File: config.mk
export PLATFORM = ihp-sg13g2
export DESIGN_NAME = mcp23s17_scanner_flat
export DESIGN_NICKNAME = d
export VERILOG_FILES = /design/src/rtl/mcp23s17_scanner_if.sv /design/src/rtl/mcp23s17_scanner.sv /design/src/flat_wrapper.sv
export SDC_FILE = /design/constraint.sdc
export NUM_CORES = 1
export LEC_CHECK = 0
export BUFFER_PORTS_ARGS = -buffer_cell sg13g2_buf_2
export CORE_MARGIN = 20
export CORE_UTILIZATION = 60
export CTS_CLUSTER_DIAMETER = 100
export DETAILED_ROUTE_END_ITERATION = 10
export HOLD_SLACK_MARGIN = 0.15
export MAX_ROUTING_LAYER = Metal4
export PLACE_DENSITY = 0.82
export SYNTH_ARGS = -nofsm -noshare
export SYNTH_HDL_FRONTEND = slang
export SYNTH_SLANG_ARGS = --single-unit
File: constraint.sdc
create_clock -name clk -period 1.9 [get_ports clk]
set_input_delay 0.285 -clock clk [delete_from_list [all_inputs] [get_ports clk]]
set_output_delay 0.285 -clock clk [all_outputs]
set_load 0.01 [all_outputs]
File: src/rtl/mcp23s17_scanner_if.sv
// Signal bundle between the MCP23S17 scanner, the expander bus and user logic.
// master = scanner side, slave = expanders + user logic side.
interface mcp23s17_scanner_if #(parameter int NUM_DEV = 2);
  logic                   inta;
  logic                   miso;
  logic                   mosi;
  logic                   cs;
  logic                   sck;
  logic                   scan_req;
  logic                   ready;
  logic [16*NUM_DEV-1:0]  gpio;
  logic                   valid;

  modport master (input inta, miso, scan_req, output mosi, cs, sck, ready, gpio, valid);
  modport slave  (output inta, miso, scan_req, input mosi, cs, sck, ready, gpio, valid);
endinterface

File: src/rtl/mcp23s17_scanner.sv
// SPI master that configures NUM_DEV MCP23S17 expanders (HAEN addressing) and
// keeps scanning their 16 inputs each into a flat gpio vector.
// Optional feature: define MCP23S17_DEBOUNCE_EN to only pass a gpio bit once two
// consecutive scans agree (init then runs two scans before ready).
module mcp23s17_scanner #(
  parameter int NUM_DEV     = 2,
  parameter int CLK_DIV     = 7,
  parameter int POLL_CYCLES = 28000
) (
  input  logic                clk,
  input  logic                rst_n,
  mcp23s17_scanner_if.master  bus
);
  localparam int GW = 16*NUM_DEV;
  localparam int DW = (CLK_DIV > 1) ? $clog2(CLK_DIV) : 1;
  localparam int PW = $clog2(POLL_CYCLES);

  typedef enum logic [2:0] {CFG_BCAST, CFG_DEV, INIT_SCAN, IDLE, SCAN, UPDATE} state_t;
  typedef enum logic [1:0] {E_IDLE, E_RUN, E_GAP} eng_t;

  state_t         state, state_nx;
  eng_t           eng;
  logic [DW-1:0]  div_cnt;
  logic [6:0]     hcnt, hlast;
  logic [31:0]    tx_sh, tx_word;
  logic [15:0]    rx_sh;
  logic           cs_q, sck_q;
  logic [2:0]     dev;
  logic [1:0]     cidx;
  logic [7:0]     cfg_reg;
  logic [PW-1:0]  poll;
  logic [1:0]     inta_ff;
  logic           pend, start, go, tick, fr_done, last_dev, init_last;
  logic [GW-1:0]  shadow, gpio_q;
  logic           ready_q, valid_q;

  assign tick     = (div_cnt == DW'(CLK_DIV-1));
  // A frame is finished once the inter-frame gap (two half periods) has elapsed.
  assign fr_done  = (eng == E_GAP) && tick && hcnt[0];
  assign last_dev = (dev == 3'(NUM_DEV-1));
  assign go       = !inta_ff[1] || bus.scan_req || pend || (poll == PW'(POLL_CYCLES-1));

  assign bus.cs    = cs_q;
  assign bus.sck   = sck_q;
  assign bus.mosi  = tx_sh[31];
  assign bus.gpio  = gpio_q;
  assign bus.ready = ready_q;
  assign bus.valid = valid_q;

  // SPI bit engine: mode 0, MSB first, half period = CLK_DIV clks, cs gap = 2 half periods.
  always_ff @(posedge clk or negedge rst_n) begin
    if (!rst_n) begin
      eng <= E_IDLE; div_cnt <= '0; hcnt <= '0; hlast <= '0;
      tx_sh <= '0; rx_sh <= '0; cs_q <= 1'b1; sck_q <= 1'b0;
    end else begin
      case (eng)
        E_IDLE: if (start) begin
          eng <= E_RUN; cs_q <= 1'b0; tx_sh <= tx_word;
          hcnt <= '0; div_cnt <= '0;
          hlast <= (state == CFG_BCAST) ? 7'd48 : 7'd64;
        end
        E_RUN, E_GAP: begin
          div_cnt <= tick ? '0 : div_cnt + 1'b1;
          if (tick) begin
            if (eng == E_GAP) begin
              hcnt <= hcnt + 7'd1;
              if (hcnt[0]) eng <= E_IDLE;
            end else if (hcnt == hlast) begin
              cs_q <= 1'b1; eng <= E_GAP; hcnt <= '0;
            end else if (!hcnt[0]) begin
              sck_q <= 1'b1; rx_sh <= {rx_sh[14:0], bus.miso}; hcnt <= hcnt + 7'd1;
            end else begin
              sck_q <= 1'b0; tx_sh <= {tx_sh[30:0], 1'b0}; hcnt <= hcnt + 7'd1;
            end
          end
        end
        default: eng <= E_IDLE;
      endcase
    end
  end

  // Sequencer state register.
  always_ff @(posedge clk or negedge rst_n) begin
    if (!rst_n) state <= CFG_BCAST;
    else        state <= state_nx;
  end

  // Sequencer next-state logic.
  always_comb begin
    state_nx = state;
    case (state)
      CFG_BCAST: if (fr_done) state_nx = CFG_DEV;
      CFG_DEV:   if (fr_done && cidx == 2'd2 && last_dev) state_nx = INIT_SCAN;
      INIT_SCAN,
      SCAN:      if (fr_done && last_dev) state_nx = UPDATE;
      IDLE:      if (go) state_nx = SCAN;
      UPDATE:    state_nx = (ready_q || init_last) ? IDLE : INIT_SCAN;
      default:   state_nx = CFG_BCAST;
    endcase
  end

  // Sequencer outputs: frame start strobe and frame contents (left aligned).
  // IDLE starts the first scan frame in the same cycle it decides to scan.
  always_comb begin
    start   = 1'b0;
    tx_word = {4'h4, dev, 1'b1, 8'h12, 16'h0000};
    case (cidx)
      2'd0:    cfg_reg = 8'h00;
      2'd1:    cfg_reg = 8'h0C;
      default: cfg_reg = 8'h04;
    endcase
    case (state)
      CFG_BCAST: begin start = (eng == E_IDLE); tx_word = {24'h400A08, 8'h00}; end
      CFG_DEV:   begin start = (eng == E_IDLE); tx_word = {4'h4, dev, 1'b0, cfg_reg, 16'hFFFF}; end
      INIT_SCAN,
      SCAN:      start = (eng == E_IDLE);
      IDLE:      start = go && (eng == E_IDLE);
      default:   start = 1'b0;
    endcase
  end

  // Device / register counters, poll timer, pending request and inta synchroniser.
  always_ff @(posedge clk or negedge rst_n) begin
    if (!rst_n) begin
      dev <= '0; cidx <= '0; poll <= '0; pend <= 1'b0; inta_ff <= 2'b11;
    end else begin
      inta_ff <= {inta_ff[0], bus.inta};
      if (fr_done && state == CFG_DEV) begin
        if (cidx == 2'd2) begin
          cidx <= '0;
          dev  <= last_dev ? 3'd0 : dev + 3'd1;
        end else cidx <= cidx + 2'd1;
      end else if (fr_done && (state == SCAN || state == INIT_SCAN))
        dev <= last_dev ? 3'd0 : dev + 3'd1;
      if (state == IDLE) poll <= go ? '0 : poll + 1'b1;
      if (state == IDLE && go) pend <= 1'b0;
      else if (bus.scan_req)   pend <= 1'b1;
    end
  end

  // Shadow collects one device per read frame as {GPIOB, GPIOA}.
  always_ff @(posedge clk or negedge rst_n) begin
    if (!rst_n) shadow <= '1;
    else if (fr_done && (state == SCAN || state == INIT_SCAN))
      for (int d = 0; d < NUM_DEV; d++)
        if (dev == 3'(d)) shadow[16*d +: 16] <= {rx_sh[7:0], rx_sh[15:8]};
  end

`ifdef MCP23S17_DEBOUNCE_EN
  logic [GW-1:0] prev;
  logic          init_pass;
  assign init_last = init_pass;

  // Debounced publish: a bit follows the scan only when the last two scans agree.
  always_ff @(posedge clk or negedge rst_n) begin
    if (!rst_n) begin
      gpio_q <= '1; prev <= '1; init_pass <= 1'b0; ready_q <= 1'b0; valid_q <= 1'b0;
    end else begin
      valid_q <= (state == UPDATE);
      if (state == UPDATE) begin
        gpio_q    <= (gpio_q & (shadow ^ prev)) | (shadow & ~(shadow ^ prev));
        prev      <= shadow;
        init_pass <= 1'b1;
        if (init_pass) ready_q <= 1'b1;
      end
    end
  end
`else
  assign init_last = 1'b1;

  // Publish the whole scan atomically; ready latches on the first load.
  always_ff @(posedge clk or negedge rst_n) begin
    if (!rst_n) begin
      gpio_q <= '1; ready_q <= 1'b0; valid_q <= 1'b0;
    end else begin
      valid_q <= (state == UPDATE);
      if (state == UPDATE) begin
        gpio_q  <= shadow;
        ready_q <= 1'b1;
      end
    end
  end
`endif
endmodule

File: src/flat_wrapper.sv
// flat-port wrapper written by rule: the top's interface ports become plain ports
module mcp23s17_scanner_flat 
#(
  parameter int NUM_DEV     = 2,
  parameter int CLK_DIV     = 7,
  parameter int POLL_CYCLES = 28000
)
  (clk, rst_n, bus_inta, bus_miso, bus_scan_req, bus_mosi, bus_cs, bus_sck, bus_ready, bus_gpio, bus_valid);
  mcp23s17_scanner_if #(.NUM_DEV(NUM_DEV)) bus_i ();
  input  logic clk;
  input  logic rst_n;
  input wire logic [$bits(bus_i.inta)-1:0] bus_inta;
  input wire logic [$bits(bus_i.miso)-1:0] bus_miso;
  input wire logic [$bits(bus_i.scan_req)-1:0] bus_scan_req;
  output wire logic [$bits(bus_i.mosi)-1:0] bus_mosi;
  output wire logic [$bits(bus_i.cs)-1:0] bus_cs;
  output wire logic [$bits(bus_i.sck)-1:0] bus_sck;
  output wire logic [$bits(bus_i.ready)-1:0] bus_ready;
  output wire logic [$bits(bus_i.gpio)-1:0] bus_gpio;
  output wire logic [$bits(bus_i.valid)-1:0] bus_valid;
  assign bus_i.inta = bus_inta;
  assign bus_i.miso = bus_miso;
  assign bus_i.scan_req = bus_scan_req;
  assign bus_mosi = bus_i.mosi;
  assign bus_cs = bus_i.cs;
  assign bus_sck = bus_i.sck;
  assign bus_ready = bus_i.ready;
  assign bus_gpio = bus_i.gpio;
  assign bus_valid = bus_i.valid;
  mcp23s17_scanner #(.NUM_DEV(NUM_DEV), .CLK_DIV(CLK_DIV), .POLL_CYCLES(POLL_CYCLES)) u_core (.clk(clk), .rst_n(rst_n), .bus(bus_i));
endmodule
File: ihp-sg13g2_excerpts/config.mk
# Excerpt of ihp-sg13g2/config.mk
# A value set with ?= is a default, which the design's own settings replace.
export DONT_USE_CELLS += \
sg13g2_lgcp_1 \
sg13g2_sighold \
sg13g2_slgcp_1 \
sg13g2_dfrbp_2
export MIN_ROUTING_LAYER    ?= Metal2
export MAX_ROUTING_LAYER    ?= Metal5
File: ihp-sg13g2_excerpts/tech.lef
# Excerpt of ihp-sg13g2/lef/sg13g2_tech.lef
LAYER Metal1
  TYPE ROUTING ;
  DIRECTION HORIZONTAL ;
  PITCH 0.42 ;
  WIDTH 0.16 ;
END Metal1
LAYER Metal2
  TYPE ROUTING ;
  DIRECTION VERTICAL ;
  PITCH 0.48 ;
  WIDTH 0.20 ;
END Metal2
LAYER Metal3
  TYPE ROUTING ;
  DIRECTION HORIZONTAL ;
  PITCH 0.42 ;
  WIDTH 0.20 ;
END Metal3
LAYER Metal4
  TYPE ROUTING ;
  DIRECTION VERTICAL ;
  PITCH 0.48 ;
  WIDTH 0.20 ;
END Metal4
LAYER Metal5
  TYPE ROUTING ;
  DIRECTION HORIZONTAL ;
  PITCH 0.42 ;
  WIDTH 0.20 ;
END Metal5
# Excerpt of ihp-sg13g2/lef/sg13g2_stdcell.lef
SITE CoreSite
  CLASS CORE ;
  SIZE 0.48 BY 3.78 ;
END CoreSite
File: ihp-sg13g2_excerpts/setRC.tcl
# Excerpt of ihp-sg13g2/setRC.tcl
# Resistance in kohm and capacitance in pF, per um of wire. Final timing uses extracted values instead.
set_layer_rc -layer Metal2 -resistance 2.53519E-03 -capacitance 1.69121E-04
set_layer_rc -layer Metal3 -resistance 1.54329E-03 -capacitance 1.82832E-04
set_layer_rc -layer Metal4 -resistance 6.31424E-04 -capacitance 1.66454E-04
set_layer_rc -layer Metal5 -resistance 6.84051E-04 -capacitance 8.57431E-05
set_wire_rc -signal -resistance 2.07259E-03 -capacitance 1.73072E-04
set_wire_rc -clock -resistance 2.48603E-03 -capacitance 1.44812E-04
File: ihp-sg13g2_excerpts/cells.lib
/* An excerpt, not the whole library; the values are those that the flow read. Cells: for some kinds
   of gate, the type with the most total area after synthesis of the first run. Some cells of the
   worst setup path after layout of the first run are included. Some of that path's arcs have their
   delay table, with only the index points near the path's slews and loads. Of an arc's conditions,
   only those that set its delay on the path are kept. The other tables are samples, cut to their
   first index points. Other cells, attributes and tables are omitted. */
/* ihp-sg13g2/lib/sg13g2_stdcell_typ_1p20V_25C.lib */
library (sg13g2_stdcell_typ_1p20V_25C) {
  delay_model : table_lookup;
  capacitive_load_unit (1,pf);
  leakage_power_unit : "1pW";
  time_unit : "1ns";
  voltage_unit : "1V";
  input_threshold_pct_fall : 50;
  input_threshold_pct_rise : 50;
  nom_temperature : 25;
  nom_voltage : 1.2;
  output_threshold_pct_fall : 50;
  output_threshold_pct_rise : 50;
  slew_lower_threshold_pct_fall : 20;
  slew_lower_threshold_pct_rise : 20;
  slew_upper_threshold_pct_fall : 80;
  slew_upper_threshold_pct_rise : 80;
  operating_conditions (sg13g2_stdcell_typ_1p20V_25C) {
    process : 1;
    temperature : 25;
    voltage : 1.2;
  }
  power_lut_template (POWER_7x7ds1) {
    variable_1 : input_transition_time;
    variable_2 : total_output_net_capacitance;
  }
  lu_table_template (TIMING_DELAY_7x7ds1) {
    variable_1 : input_net_transition;
    variable_2 : total_output_net_capacitance;
  }
  power_lut_template (passive_POWER_7x1ds1) {
    variable_1 : input_transition_time;
  }
  cell (sg13g2_a221oi_1) {
    area : 14.5152;
    pin (Y) {
      direction : "output";
      function : "!((A1*A2)+(B1*B2)+C1)";
      max_capacitance : 0.3;
      timing () {
        related_pin : "B2";
        timing_sense : negative_unate;
        timing_type : combinational;
        when : "(A1 * !A2 * B1 * !C1)";
        cell_rise (TIMING_DELAY_7x7ds1) {
          index_1 ("0.0186, 0.0966, 0.174");
          index_2 ("0.001, 0.0234");
          values ( \
            "0.107336, 0.3069", \
            "0.136267, 0.33759", \
            "0.157489, 0.364341" \
          );
        }
      }
    }
    pin (A1) {
      direction : "input";
      capacitance : 0.00296655;
    }
    pin (A2) {
      direction : "input";
      capacitance : 0.00300247;
    }
    pin (B1) {
      direction : "input";
      capacitance : 0.00292453;
    }
    pin (B2) {
      direction : "input";
      capacitance : 0.00302059;
    }
    pin (C1) {
      direction : "input";
      capacitance : 0.0028559;
    }
  }
  cell (sg13g2_and3_1) {
    area : 12.7008;
    pin (X) {
      direction : "output";
      function : "(A*B*C)";
      max_capacitance : 0.3;
      timing () {
        related_pin : "A";
        timing_sense : positive_unate;
        timing_type : combinational;
        cell_rise (TIMING_DELAY_7x7ds1) {
          index_1 ("0.0186, 0.0966, 0.174");
          index_2 ("0.001, 0.0234, 0.039");
          values ( \
            "0.0899004, 0.165508, 0.209471", \
            "0.1217, 0.197818, 0.242069", \
            "0.144849, 0.222502, 0.266775" \
          );
        }
      }
    }
    pin (A) {
      direction : "input";
      capacitance : 0.00253572;
    }
    pin (B) {
      direction : "input";
      capacitance : 0.00251441;
    }
    pin (C) {
      direction : "input";
      capacitance : 0.00252248;
    }
  }
  cell (sg13g2_dfrbpq_1) {
    area : 48.9888;
    cell_leakage_power : 510.516;
    pin (Q) {
      direction : "output";
      function : "IQ";
      max_capacitance : 0.3;
    }
    pin (CLK) {
      direction : "input";
      capacitance : 0.00276968;
      internal_power () {
        rise_power (passive_POWER_7x1ds1) {
          index_1 ("0.0186, 0.0966");
          values ( \
            "0.0110468, 0.0106605" \
          );
        }
      }
    }
    pin (D) {
      direction : "input";
      capacitance : 0.00141962;
    }
    pin (RESET_B) {
      direction : "input";
      capacitance : 0.00508666;
    }
    ff (IQ,IQN) {
      clear : "RESET_B'";
      clocked_on : "CLK";
      next_state : "D";
    }
  }
  cell (sg13g2_mux2_1) {
    area : 18.144;
    cell_leakage_power : 246.339;
    pin (X) {
      direction : "output";
      function : "(!S*A0)+(S*A1)";
      max_capacitance : 0.3;
      timing () {
        related_pin : "S";
        timing_sense : negative_unate;
        timing_type : combinational;
        when : "(A0 * !A1)";
        cell_fall (TIMING_DELAY_7x7ds1) {
          index_1 ("0.174, 0.3294, 0.6408");
          index_2 ("0.001, 0.0234");
          values ( \
            "0.193266, 0.259153", \
            "0.223782, 0.289763", \
            "0.268417, 0.334422" \
          );
        }
      }
      internal_power () {
        related_pin : "S";
        rise_power (POWER_7x7ds1) {
          index_1 ("0.0186, 0.0966, 0.174");
          index_2 ("0.001, 0.0234, 0.039");
          values ( \
            "0.00907677, 0.00945737, 0.00948487", \
            "0.00898543, 0.00934673, 0.00940513", \
            "0.00895423, 0.00924473, 0.00930633" \
          );
        }
      }
    }
    pin (A0) {
      direction : "input";
      capacitance : 0.00278055;
    }
    pin (A1) {
      direction : "input";
      capacitance : 0.00288461;
    }
    pin (S) {
      direction : "input";
      capacitance : 0.00505031;
    }
  }
  cell (sg13g2_o21ai_1) {
    area : 9.072;
    cell_leakage_power : 126.64;
    pin (Y) {
      direction : "output";
      function : "!((A1+A2)*B1)";
      max_capacitance : 0.3;
    }
    pin (A1) {
      direction : "input";
      capacitance : 0.00337155;
    }
    pin (A2) {
      direction : "input";
      capacitance : 0.0033406;
    }
    pin (B1) {
      direction : "input";
      capacitance : 0.00320963;
    }
  }
  cell (sg13g2_or3_1) {
    area : 12.7008;
    pin (X) {
      direction : "output";
      function : "(A+B+C)";
      max_capacitance : 0.3;
      timing () {
        related_pin : "C";
        timing_sense : positive_unate;
        timing_type : combinational;
        cell_fall (TIMING_DELAY_7x7ds1) {
          index_1 ("0.0186, 0.0966");
          index_2 ("0.001, 0.0234, 0.039");
          values ( \
            "0.11264, 0.18736, 0.225768", \
            "0.141305, 0.216676, 0.254781" \
          );
        }
      }
    }
    pin (A) {
      direction : "input";
      capacitance : 0.00259423;
    }
    pin (B) {
      direction : "input";
      capacitance : 0.00252763;
    }
    pin (C) {
      direction : "input";
      capacitance : 0.00240308;
    }
  }
}
Word-level counts from Yosys, hierarchy flattened

Index checks and enable logic that the tools add are counted.

Flip-flop bits (word level): 161
Latch bits: 0
Bits in writable memories: 0
Memory bits (read-only): 0
Bits of input ports: 5
Output and inout port bits: 37
Word-level logic and storage cells: 132
Memories kept: 0

Add/subtract/negate cells: 5
Multiply operators: 0
Divide/modulo/power cells: 0
Order comparisons: 0
Equality and inequality tests: 26
Shifts and indexed selects: 0
Muxes and demuxes: 43
Bitwise gates (word level): 3
Reduce and logical (&&, ||, !) cells: 36

Operator list:

| kind                                                                     | count |
|---|---|
| 32-bit two-way mux                                                       | 5 |
| 32-bit one-hot mux with 2 select lines                                   | 1 |
| 28-bit one-hot mux with 2 select lines                                   | 1 |
| 7-bit two-way mux                                                        | 5 |
| 3-bit two-way mux                                                        | 10 |
| 2-bit by 1-bit inequality test with 1-bit output (second input constant) | 8 |
| 15-bit by 1-bit adder with 15-bit output (second input constant)         | 1 |
| 15-bit == test (second input constant)                                   | 1 |
| 15-bit two-way mux                                                       | 1 |
| 3-bit one-hot mux with 5 select lines                                    | 1 |
| 7-bit one-hot mux with 2 select lines                                    | 1 |
| 2-bit two-way mux                                                        | 6 |
| 4-bit AND reduction                                                      | 3 |
| 2-bit AND reduction                                                      | 5 |
| 5-bit AND reduction                                                      | 2 |
| 3-bit == test (second input constant)                                    | 3 |
| 1-bit logical AND                                                        | 9 |
| 4-bit one-hot mux with 2 select lines                                    | 1 |
| 7-bit by 1-bit adder with 7-bit output (second input constant)           | 1 |
| 7-bit == test                                                            | 1 |
| 1-bit two-way mux                                                        | 7 |
| 3-bit by 1-bit adder with 3-bit output (second input constant)           | 2 |
| 3-bit by 1-bit == test with 1-bit output (second input constant)         | 2 |
| 3-bit by 2-bit == test with 1-bit output (second input constant)         | 2 |
| 19 further kinds                                                         | 34 |

Longest topological paths before layout

Gate-level depths: netlist of the first run.

Word-level depth: 8
Gate-level depth with buffers: 9
Depth with buffers taken out: 5

Worst setup path before layout of the first run

OpenSTA, ideal clock, no wires.

Path type: register to register
From: reg u_core.poll[0]
To: reg u_core.tx_sh[17]
Setup time: 122 ps
Arrival time: 1298 ps
Data required time: 1778 ps
Path slack: 480 ps
Stages on the path, launching flop included: 10
Path buffers: 4
Period minus slack after synthesis: 1420 ps
Cells stage by stage: dfrbpq_1 -> buf_16 -> and3_1 -> buf_8 -> nand4_1 -> or3_1 -> a221oi_1 -> buf_8 -> buf_16 -> mux2_1

Word-level cells in the longest chain between the ends: 6

Ends and longest elaborated chain:

| item                                                              | line                    | text |
|---|---|---|
| start: declaration                                                | mcp23s17_scanner.sv:31  | `logic [PW-1:0] poll;` |
| start signal: assignment                                          | mcp23s17_scanner.sv:135 | `if (state == IDLE) poll <= go ? '0 : poll + 1'b1;` |
| 15-bit == test                                                    | mcp23s17_scanner.sv:41  | `assign go = !inta_ff[1] \|\| bus.scan_req \|\| pend \|\| (poll == PW'(POLL_CYCLES-1));` |
| 1-bit logical OR                                                  | mcp23s17_scanner.sv:41  |  |
| 1-bit logical AND                                                 | mcp23s17_scanner.sv:117 | `IDLE: start = go && (eng == E_IDLE);` |
| 1-bit one-hot mux with 2 select lines                             | mcp23s17_scanner.sv:112 | `case (state)` |
| 2-bit by 1-bit inequality test with 1-bit output (no source line) | n/a                     |  |
| 6-bit AND reduction (no source line)                              | n/a                     |  |
| end signal: assignment                                            | mcp23s17_scanner.sv:54  | `tx_sh <= '0; rx_sh <= '0; cs_q <= 1'b1; sck_q <= 1'b0;` |
| end signal: assignment                                            | mcp23s17_scanner.sv:58  | `eng <= E_RUN; cs_q <= 1'b0; tx_sh <= tx_word;` |
| end signal: assignment                                            | mcp23s17_scanner.sv:73  | `sck_q <= 1'b0; tx_sh <= {tx_sh[30:0], 1'b0}; hcnt <= hcnt + 7'd1;` |
| end: declaration                                                  | mcp23s17_scanner.sv:25  | `logic [31:0] tx_sh, tx_word;` |

No other way between the ends.
A chain may end at the register's enable or synchronous reset.

Worst setup path after layout of the first run

From: reg u_core.poll[0]
To: reg u_core.tx_sh[20]

Same word-level chain as after synthesis.

The excerpt's cells in the synthesized netlist of the first run

Cells by type:

| cell type                     | count | total area (um^2) |
|---|---|---|
| dfrbpq_1                      | 156   | 7642.3 |
| mux2_1                        | 75    | 1360.8 |
| o21ai_1                       | 73    | 662.3 |
| or3_1                         | 5     | 63.5 |
| a221oi_1                      | 4     | 58.1 |
| and3_1                        | 2     | 25.4 |
| types not in the excerpt (28) | 349   | 3278.2 |
| total                         | 664   | 13090.4 |

Cell delays on the worst setup path of the routed design of the first run

Extracted parasitics: loads include the wires, and delays are computed at the effective capacitance, not at the whole load.

Path type: register to register
Launch clock arrival: 0.3613 ns

Arc by arc:

| cell type | arc      | edge in and out | wire delay to the input (ns) | input slew (ns) | load (pF) | arc delay (ns) |
|---|---|---|---|---|---|---|
| dfrbpq_1  | CLK -> Q | rise -> rise    | 0.0000                       | 0.0238          | 0.0311    | 0.2453 |
| and3_1    | A -> X   | rise -> rise    | 0.0002                       | 0.1316          | 0.0343    | 0.2397 |
| nand4_1   | C -> Y   | rise -> fall    | 0.0004                       | 0.1498          | 0.0033    | 0.1361 |
| or3_1     | C -> X   | fall -> fall    | 0.0000                       | 0.0830          | 0.0174    | 0.1912 |
| a221oi_1  | B2 -> Y  | fall -> rise    | 0.0002                       | 0.0787          | 0.0047    | 0.1629 |
| buf_1     | A -> X   | rise -> rise    | 0.0000                       | 0.1289          | 0.0202    | 0.1485 |
| buf_1     | A -> X   | rise -> rise    | 0.0003                       | 0.0907          | 0.0541    | 0.2320 |
| mux2_1    | S -> X   | rise -> fall    | 0.0004                       | 0.2248          | 0.0054    | 0.2161 |

Arrival time: 1.9347 ns
Data required time: 2.1449 ns
Path slack: 0.2102 ns

==> reports/metrics.yaml, run 1 <==
syn_to_final_growth_pct: 14.53
required_ns: 2.14
wl_per_cell_um: 25.52
grt_pass1_vias: 5088
cts_buffers: 49
drive_gt1_share_pct: 13.74
cp-end-kind: "flop"
drtIter0Drc: 377
final_area_mm2: 0.01499
final_common_cell: "dfrbpq_1"
max_slew.worst_pin.slew_ns: 0.4583
ctsHoldBuffers: 3
crit_fanout: 8
wirelength_um: 19880
clk_latency_ns: 0.37
htreeDepth: 5
finClkSkew_ns: 0.007628
p_leak_uw: 0.5045
syn_area_per_cell_um2: 19.72
die_h_um: 187.7
ios: 42
yosys_warnings: 1
peakVddDrop_v: 0.008793
drc_errors: 0
dpl_cell_area_mm2: 0.01340
synth_area_leaders: "dfrbpq_1 (58%), mux2_1 (10%), o21ai_1 (5.1%), a21o_1 (3.5%), nand2_1 (3.0%)"
die_w_um: 187.7
synthCells: 664
ctsLongestPathBuffers: 3
post_cts_resized: 0
dpl.hpwl_um: 14020
max_slew_margin_pct: 81.72
dr.pass1.iters: 4
grt_max_degree: 17
gr-total-overflow: 0
cts.sink_count: 156
ys_types: 34
crit_type: "reg -> reg"
port-buffer-count: 41
num_antenna_cells: 0
clkTransAtPathRegs_ns: 0.03
initial_core_util_pct: 61.85
setup_tns_ns: 0
yosysTopAreaCellShare_pct: 58.38
netlist_area_mm2: 0.01309
dieArea_mm2: 0.03524
routed_via_density: 6.520
startpoint_type: "flop"
ys_seq_area_share_pct: 58.38
period_share_pct: 88.93
power_uw: 8154
grt.total_usage_pct: 10.64
vias: 5079
setup_viol: 0
cts_tree: "done"
worstPathArrival_ns: 1.93
antenna_found_initial: 0
synth_top_area_cell: "dfrbpq_1"
drv_slew: 0
place_congestion: 0.6306
layout.nets: 782
drv_fanout: 1
fmaxAchievable_mhz: 591.8
power_density_mw_per_mm2: 543.9
rsz0062_at_grt: "no"
tap_cells: 0
ys.flop_type: "dfrbpq_1"
grt_pass1_wl_um: 32440
syn_nets: 669
ant_nets: 0
final_cell_mix: "dfrbpq_1 (156), mux2_1 (75), o21ai_1 (73)"
coreArea_mm2: 0.02117
outcome: "finished, violations left"
hold_path.class: "reg -> reg"
cts_setup_buffers: 0
rows: 38
max-cap-violations: 0
cts_root_buffer: "buf_8"
violations: "max-fanout violations"
layout_min_cycle_time_ns: 1.690
hold_viol_final: 0
ys_ff_latch: 156
[cell families after synthesis]
logic type,Yosys count,synth area share [%]
buffers and inverters,100,6.431
DFF,156,58.38
AOI/OAI and AO/OA,142,11.17
muxes,79,11.01
xor gates and xnor gates,9,0.9980
and+or+nand+nor,178,12.02
[power breakdown]
part | internal (uW) | total, uW | switching [uW]
registers | 4450 | 4470 | 22.2
clock network | 2500 | 3570 | 1070
logic | 39.8 | 116 | 76.4
total | 6990 | 8150 | 1170
[cell usage after synthesis, drive strengths merged (11+ instances only)]
library cell	n
nand3	15
nor2	33
nand4	11
a21oi	17
nand2	54
a21o	36
mux2	79
dfrbpq	156
a22oi	12
and2	12
o21ai	73
buf	48
inv	52
[worst paths after layout]
| check | from | endpoint | slack, ns | cells past startpoint |
|---|---|---|---|---|
| worst max-delay path | u_core.poll[0] | u_core.tx_sh[20] | 0.21 | 7 |
| worst min-delay path | u_core.inta_ff[0] | u_core.inta_ff[1] | 0.19 | 0 |
| worst max register to register | u_core.poll[0] | u_core.tx_sh[20] | 0.21 | 7 |
| worst min register to register | u_core.inta_ff[0] | u_core.inta_ff[1] | 0.19 | 0 |
| max in group asynchronous | rst_n | u_core.tx_sh[6] | 0.76 | 5 |
| min in group asynchronous | rst_n | u_core.hlast[5] | 0.52 | 2 |
[per-stage QoR]
step                      instances  worst slack, ns  hold slack (ns)  util, %
final                           779           0.2102           0.1947    70.83
after global routing            779          0.08421           0.1987    70.83
after CTS                       778           0.2166           0.1519    70.75
after detailed placement        722           0.2274           0.1857    63.31
after global placement          722           0.2800           0.1924    63.31
after floorplan                 664           0.4797           0.1836        -
[routing by layer]
layer	track usage (%)	wire (um)	part of all wire [%]
Metal2	19.94	11030	55
Metal3	11.51	8293	42
Metal4	0.2018	562	2.8
Metal5	-	0	0
[worst max-delay path, cell delays in order (launching register included)]
cell      delay, ns
dfrbpq_1       0.25
and3_1         0.24
nand4_1        0.14
or3_1          0.19
a221oi_1       0.16
buf_1          0.15
buf_1          0.23
mux2_1         0.22
[layout make-up]
cell class | instances | area (um2)
fill | 869 | 6174
inverter | 52 | 283.0
sequential | 156 | 7642
multi-input combinational | 408 | 4607
clock buffer | 49 | 1504
timing repair buffer | 110 | 934.4
clock inverter | 4 | 21.77
[registers in the layout, summed over array words and instances (netlist names)]
signal / count
u_core.bus.gpio: 32
u_core.shadow: 32
u_core.tx_sh: 32
u_core.rx_sh: 16
u_core.poll: 15
u_core.hcnt: 7
u_core.dev: 3
u_core.div_cnt: 3
u_core.state: 3
u_core.cidx: 2
u_core.eng: 2
u_core.hlast: 2
u_core.inta_ff: 2
u_core.bus.cs: 1
u_core.bus.ready: 1
u_core.bus.sck: 1
u_core.bus.valid: 1
u_core.pend: 1
Note: power is estimated with default switching activity, not from simulation.
==> inputs of run 2 (changes only) <==
--- a/config.mk
+++ b/config.mk
@@ -12,7 +12,7 @@
 export DETAILED_ROUTE_END_ITERATION = 10
 export HOLD_SLACK_MARGIN = 0.15
 export MAX_ROUTING_LAYER = Metal4
-export PLACE_DENSITY = 0.82
+export PLACE_DENSITY_LB_ADDON = 0.15
 export SYNTH_ARGS = -nofsm -noshare
 export SYNTH_HDL_FRONTEND = slang
 export SYNTH_SLANG_ARGS = --single-unit
==> reports/metrics.yaml, run 2 (synthesis gave the netlist of run 1 again) <==
power_density_mw_per_mm2: 543.0
worstPathArrival_ns: 1.95
drv_fanout: 1
period_share_pct: 89.51
ant_nets: 0
cp-end-kind: "flop"
crit_fanout: 8
setup_viol: 0
drive_gt1_share_pct: 14.47
place_ws_ns: 0.2084
fmaxAchievable_mhz: 588.0
peakVddDrop_v: 0.009261
cpMaxStageDelayCell: "dfrbpq_1"
wl_per_cell_um: 24.84
setup_tns_ns: 0
routed_via_density: 6.301
dpl.hpwl_um: 13930
drv_slew: 0
dieArea_mm2: 0.03524
p_leak_uw: 0.4932
drtIter0Drc: 259
layout.nets: 784
place_congestion: 0.6364
max_stage_delay_ns: 0.24
cts_buffers: 49
antenna_found_initial: 0
syn_to_final_growth_pct: 14.68
max_slew_margin_pct: 83.01
grt_max_degree: 17
tap_cells: 0
final_util_pct: 70.92
clkTransAtPathRegs_ns: 0.03
num_antenna_cells: 0
gr-total-overflow: 0
final_common_cell: "dfrbpq_1"
required_ns: 2.15
layout_min_cycle_time_ns: 1.701
coreArea_mm2: 0.02117
vias: 4921
outcome: "finished, violations left"
ios: 42
grt.total_usage_pct: 10.36
crit_chain: "and3_1 -> nand4_1 -> or3_1 -> a221oi_1 -> buf_1 -> buf_1 -> mux2_2"
startpoint_type: "flop"
wirelength_um: 19400
max-cap-violations: 0
r2r-start: "u_core.poll[0]"
die_w_um: 187.7
grt_pass1_wl_um: 31460
power.switching_uw: 1165
rsz0062_at_grt: "no"
hold_viol_final: 0
grt_pass1_vias: 5021
cpMostUsedCell: "buf_1"
drc_errors: 0
hold_path.class: "reg -> reg"
switching_share_pct: 14.29
final_cell_mix: "dfrbpq_1 (156), mux2_1 (75), o21ai_1 (73)"
violations: "max-fanout violations"
die_h_um: 187.7
power_frac_comb_pct: 1.4
power_uw: 8152
min_from: "u_core.inta_ff[0]"
cts_root_buffer: "buf_8"
crit_type: "reg -> reg"
clkPwrFrac_pct: 43.8
cts_tree: "done"
cellInternalPower_uw: 6987
clk_latency_ns: 0.37
final.setup.worst_slack_ns: 0.1992
finClkSkew_ns: 0.003969
cts.sink_count: 156
max_slew.worst_pin.slew_ns: 0.4259
port-buffer-count: 41
power_frac_seq_pct: 54.8
dr.pass1.iters: 4
crit_start: "u_core.poll[0]"
ctsLongestPathBuffers: 3
initial_core_util_pct: 61.85
rows: 38
htreeDepth: 5
[run 2: cell count changes in the layout (fill, tap and decap cells not counted), sizes merged]
cell         previous run  this run
buf                   155       158
dlygate4sd3             4         3
[run 2: cell type report]
cell class,count,area [um2]
Clock buffer,49,1504
Clock inverter,4,21.77
Fill cell,910,6154
Inverter,52,283.0
Multi-Input combinational cell,408,4607
Sequential cell,156,7642
Timing Repair Buffer,112,954.4
[run 2: critical path, delay by kind of cell, from the launching register on]
kind | cells | cell delay [ns]
buf+inv | 2 | 0.38
mux | 1 | 0.23
simple gates | 3 | 0.57
compound gates | 1 | 0.15
flops | 1 | 0.24
[run 2: final timing paths]
| path | slack (ns) | to | cells after the start |
|---|---|---|---|
| setup / recovery | 0.20 | u_core.tx_sh[2] | 7 |
| hold / removal | 0.20 | u_core.inta_ff[1] | 0 |
| setup reg to reg | 0.20 | u_core.tx_sh[2] | 7 |
| hold reg to reg | 0.20 | u_core.inta_ff[1] | 0 |
| max in group asynchronous | 1.16 | u_core.rx_sh[5] | 4 |
| min in group asynchronous | 0.30 | u_core.bus.gpio[22] | 2 |
[run 2: repair_timing]
item / 4_1_cts / 5_1_grt
hold buffers: 3 / 0
hold endpoints to repair: 3 / 0
setup buffers: 0 / 0
setup endpoints to repair: 0 / 0
gates resized for setup: 0 / 0
[run 2: metrics by stage]
stage / hold slack (ns) / cell area, um2 / cells
after floorplan: 0.1836 / 13090 / 664
final: 0.1964 / 15010 / 781
after global routing: 0.2025 / 15010 / 781
after global placement: 0.1881 / 13440 / 725
after CTS: 0.1980 / 15010 / 781
after detailed placement: 0.1896 / 13440 / 725
[run 2: power by group through the flow]
stage          Clock, uW  Sequential, uW  Combinational [uW]
2_1_floorplan          0            4500                58.8
3_3_place_gp           0            4500                 111
3_5_place_dp           0            4500                 113
4_1_cts             3610            4470                 118
5_1_grt             3760            4470                 128
6_report            3570            4470                 117
[run 2: per-layer routing]
layer	share of wire (%)	global-route usage (%)	vias up	routed length, um
Metal1	-	-	2628	-
Metal2	55	19.51	2200	10740
Metal3	42	11.29	93	8229
Metal4	2.2	0.01261	0	434
Metal5	0	-	-	0
==> inputs of run 3 (changes only) <==
--- a/config.mk
+++ b/config.mk
@@ -13,6 +13,7 @@
 export HOLD_SLACK_MARGIN = 0.15
 export MAX_ROUTING_LAYER = Metal4
 export PLACE_DENSITY_LB_ADDON = 0.15
+export RECOVER_POWER = 100
 export SYNTH_ARGS = -nofsm -noshare
 export SYNTH_HDL_FRONTEND = slang
 export SYNTH_SLANG_ARGS = --single-unit
==> reports/metrics.yaml, run 3 (synthesis gave the netlist of run 1 again) <==
place_congestion: 0.6364
clkTransAtPathRegs_ns: 0.03
grt_pass1_vias: 5021
die_h_um: 187.7
wirelength_um: 19310
cts_root_buffer: "buf_8"
worstPathArrival_ns: 1.94
cts_tree: "done"
final_common_cell: "dfrbpq_1"
grt.total_usage_pct: 10.36
required_ns: 2.15
grt_max_degree: 17
finClkSkew_ns: 0.004366
crit_fanout: 8
die_w_um: 187.7
final_cell_mix: "dfrbpq_1 (156), buf_1 (107), mux2_1 (75)"
ctsLongestPathBuffers: 3
tap_cells: 0
drtIter0Drc: 244
power_density_mw_per_mm2: 547.6
dieArea_mm2: 0.03524
cp-end-kind: "flop"
r2r-end: "u_core.tx_sh[2]"
ios: 42
dr.pass1.iters: 4
period_share_pct: 89.05
setup_tns_ns: 0
max_slew_margin_pct: 78.87
dpl.hpwl_um: 13930
drv_slew: 0
drc_errors: 0
num_antenna_cells: 0
routed_via_density: 6.302
port-buffer-count: 41
layout.nets: 784
max-cap-violations: 0
r2r-start: "u_core.poll[0]"
layout_min_cycle_time_ns: 1.692
cts.sink_count: 156
htreeDepth: 5
grt_pass1_wl_um: 31460
whs_path_depth: 0
startpoint_type: "flop"
peakVddDrop_v: 0.009220
worst_hold_path.endpoint: "u_core.inta_ff[1]"
drv_fanout: 1
crit_start: "u_core.poll[0]"
vias: 4922
p_leak_uw: 0.4952
syn_to_final_growth_pct: 13.69
hold_viol_final: 0
coreArea_mm2: 0.02117
fill_cells: 937
gr-total-overflow: 0
fmaxAchievable_mhz: 591.0
whs_ns: 0.1964
r2r_slack_ns: 0.21
initial_core_util_pct: 61.85
hold_path.class: "reg -> reg"
clk_latency_ns: 0.37
r2r_cells: 7
setup_viol: 0
wl_per_cell_um: 24.72
max_slew.worst_pin.slew_ns: 0.5299
drive_gt1_share_pct: 7.298
rows: 38
cts_buffers: 49
ant_nets: 0
outcome: "finished, violations left"
violations: "max-fanout violations"
min_from: "u_core.inta_ff[0]"
antenna_found_initial: 0
crit_type: "reg -> reg"
rsz0062_at_grt: "no"
## run 3: changes by cell type in the layout (fill, tap and decap cells not counted), moves of 2 or more
cell    delta
buf_1     +53
buf_2     -52
nor2_1     +2
nor2_2     -2
## run 3: layer usage
| layer | global-route usage (%) | share of wire [%] | wire, um |
|---|---|---|---|
| Metal5 | - | 0 | 0 |
| Metal4 | 0.01261 | 2.2 | 425 |
| Metal3 | 11.29 | 42 | 8172 |
| Metal2 | 19.51 | 55 | 10710 |
## run 3: worst max-delay path, stage by stage, from the launching register on
cell and delay, ns:
dfrbpq_1 0.24, and3_1 0.24, nand4_1 0.13, or3_1 0.20
a221oi_1 0.15, buf_1 0.15, buf_1 0.23, mux2_2 0.23
## run 3: worst max-delay path by stage
stage / endpoint / slack [ns]
after floorplan: u_core.tx_sh[17] / 0.48
after global placement: u_core.tx_sh[2] / 0.28
after detailed placement: u_core.tx_sh[2] / 0.21
after CTS: u_core.tx_sh[2] / 0.20
after global routing: u_core.rx_sh[9] / 0.08
final: u_core.tx_sh[2] / 0.21
## run 3: per-stage QoR
stage / utilization (%) / instances / setup slack, ns / power [uW] / area (um2)
4_1_cts: 70.92 / 781 / 0.2019 / 8194 / 15010
2_1_floorplan: - / 664 / 0.4797 / 4556 / 13090
6_report: 70.32 / 781 / 0.2080 / 8151 / 14880
3_5_place_dp: 63.48 / 725 / 0.2084 / 4616 / 13440
5_1_grt: 70.32 / 781 / 0.07992 / 8355 / 14880
3_3_place_gp: 63.48 / 725 / 0.2806 / 4612 / 13440
## run 3: power breakdown
group	total [uW]	internal [uW]	switching, uW
combinational	115	38.6	76.0
clock	3570	2500	1070
sequential	4470	4450	21.0
total	8150	6980	1170
## run 3: final cells by class
type	instances	area (um2)	area share, %
Clock buffer	49	1504	10.11
Clock inverter	4	21.77	0.1463
Inverter	52	283.0	1.902
Multi-Input combinational cell	408	4589	30.83
Sequential cell	156	7642	51.35
Timing Repair Buffer	112	843.7	5.669
## run 3: timing repair
| item | in CTS | in global routing |
|---|---|---|
| resized for setup | 0 | 0 |
| hold buffers | 3 | 0 |
| hold endpoints to repair | 3 | 0 |
| setup buffers | 0 | 0 |
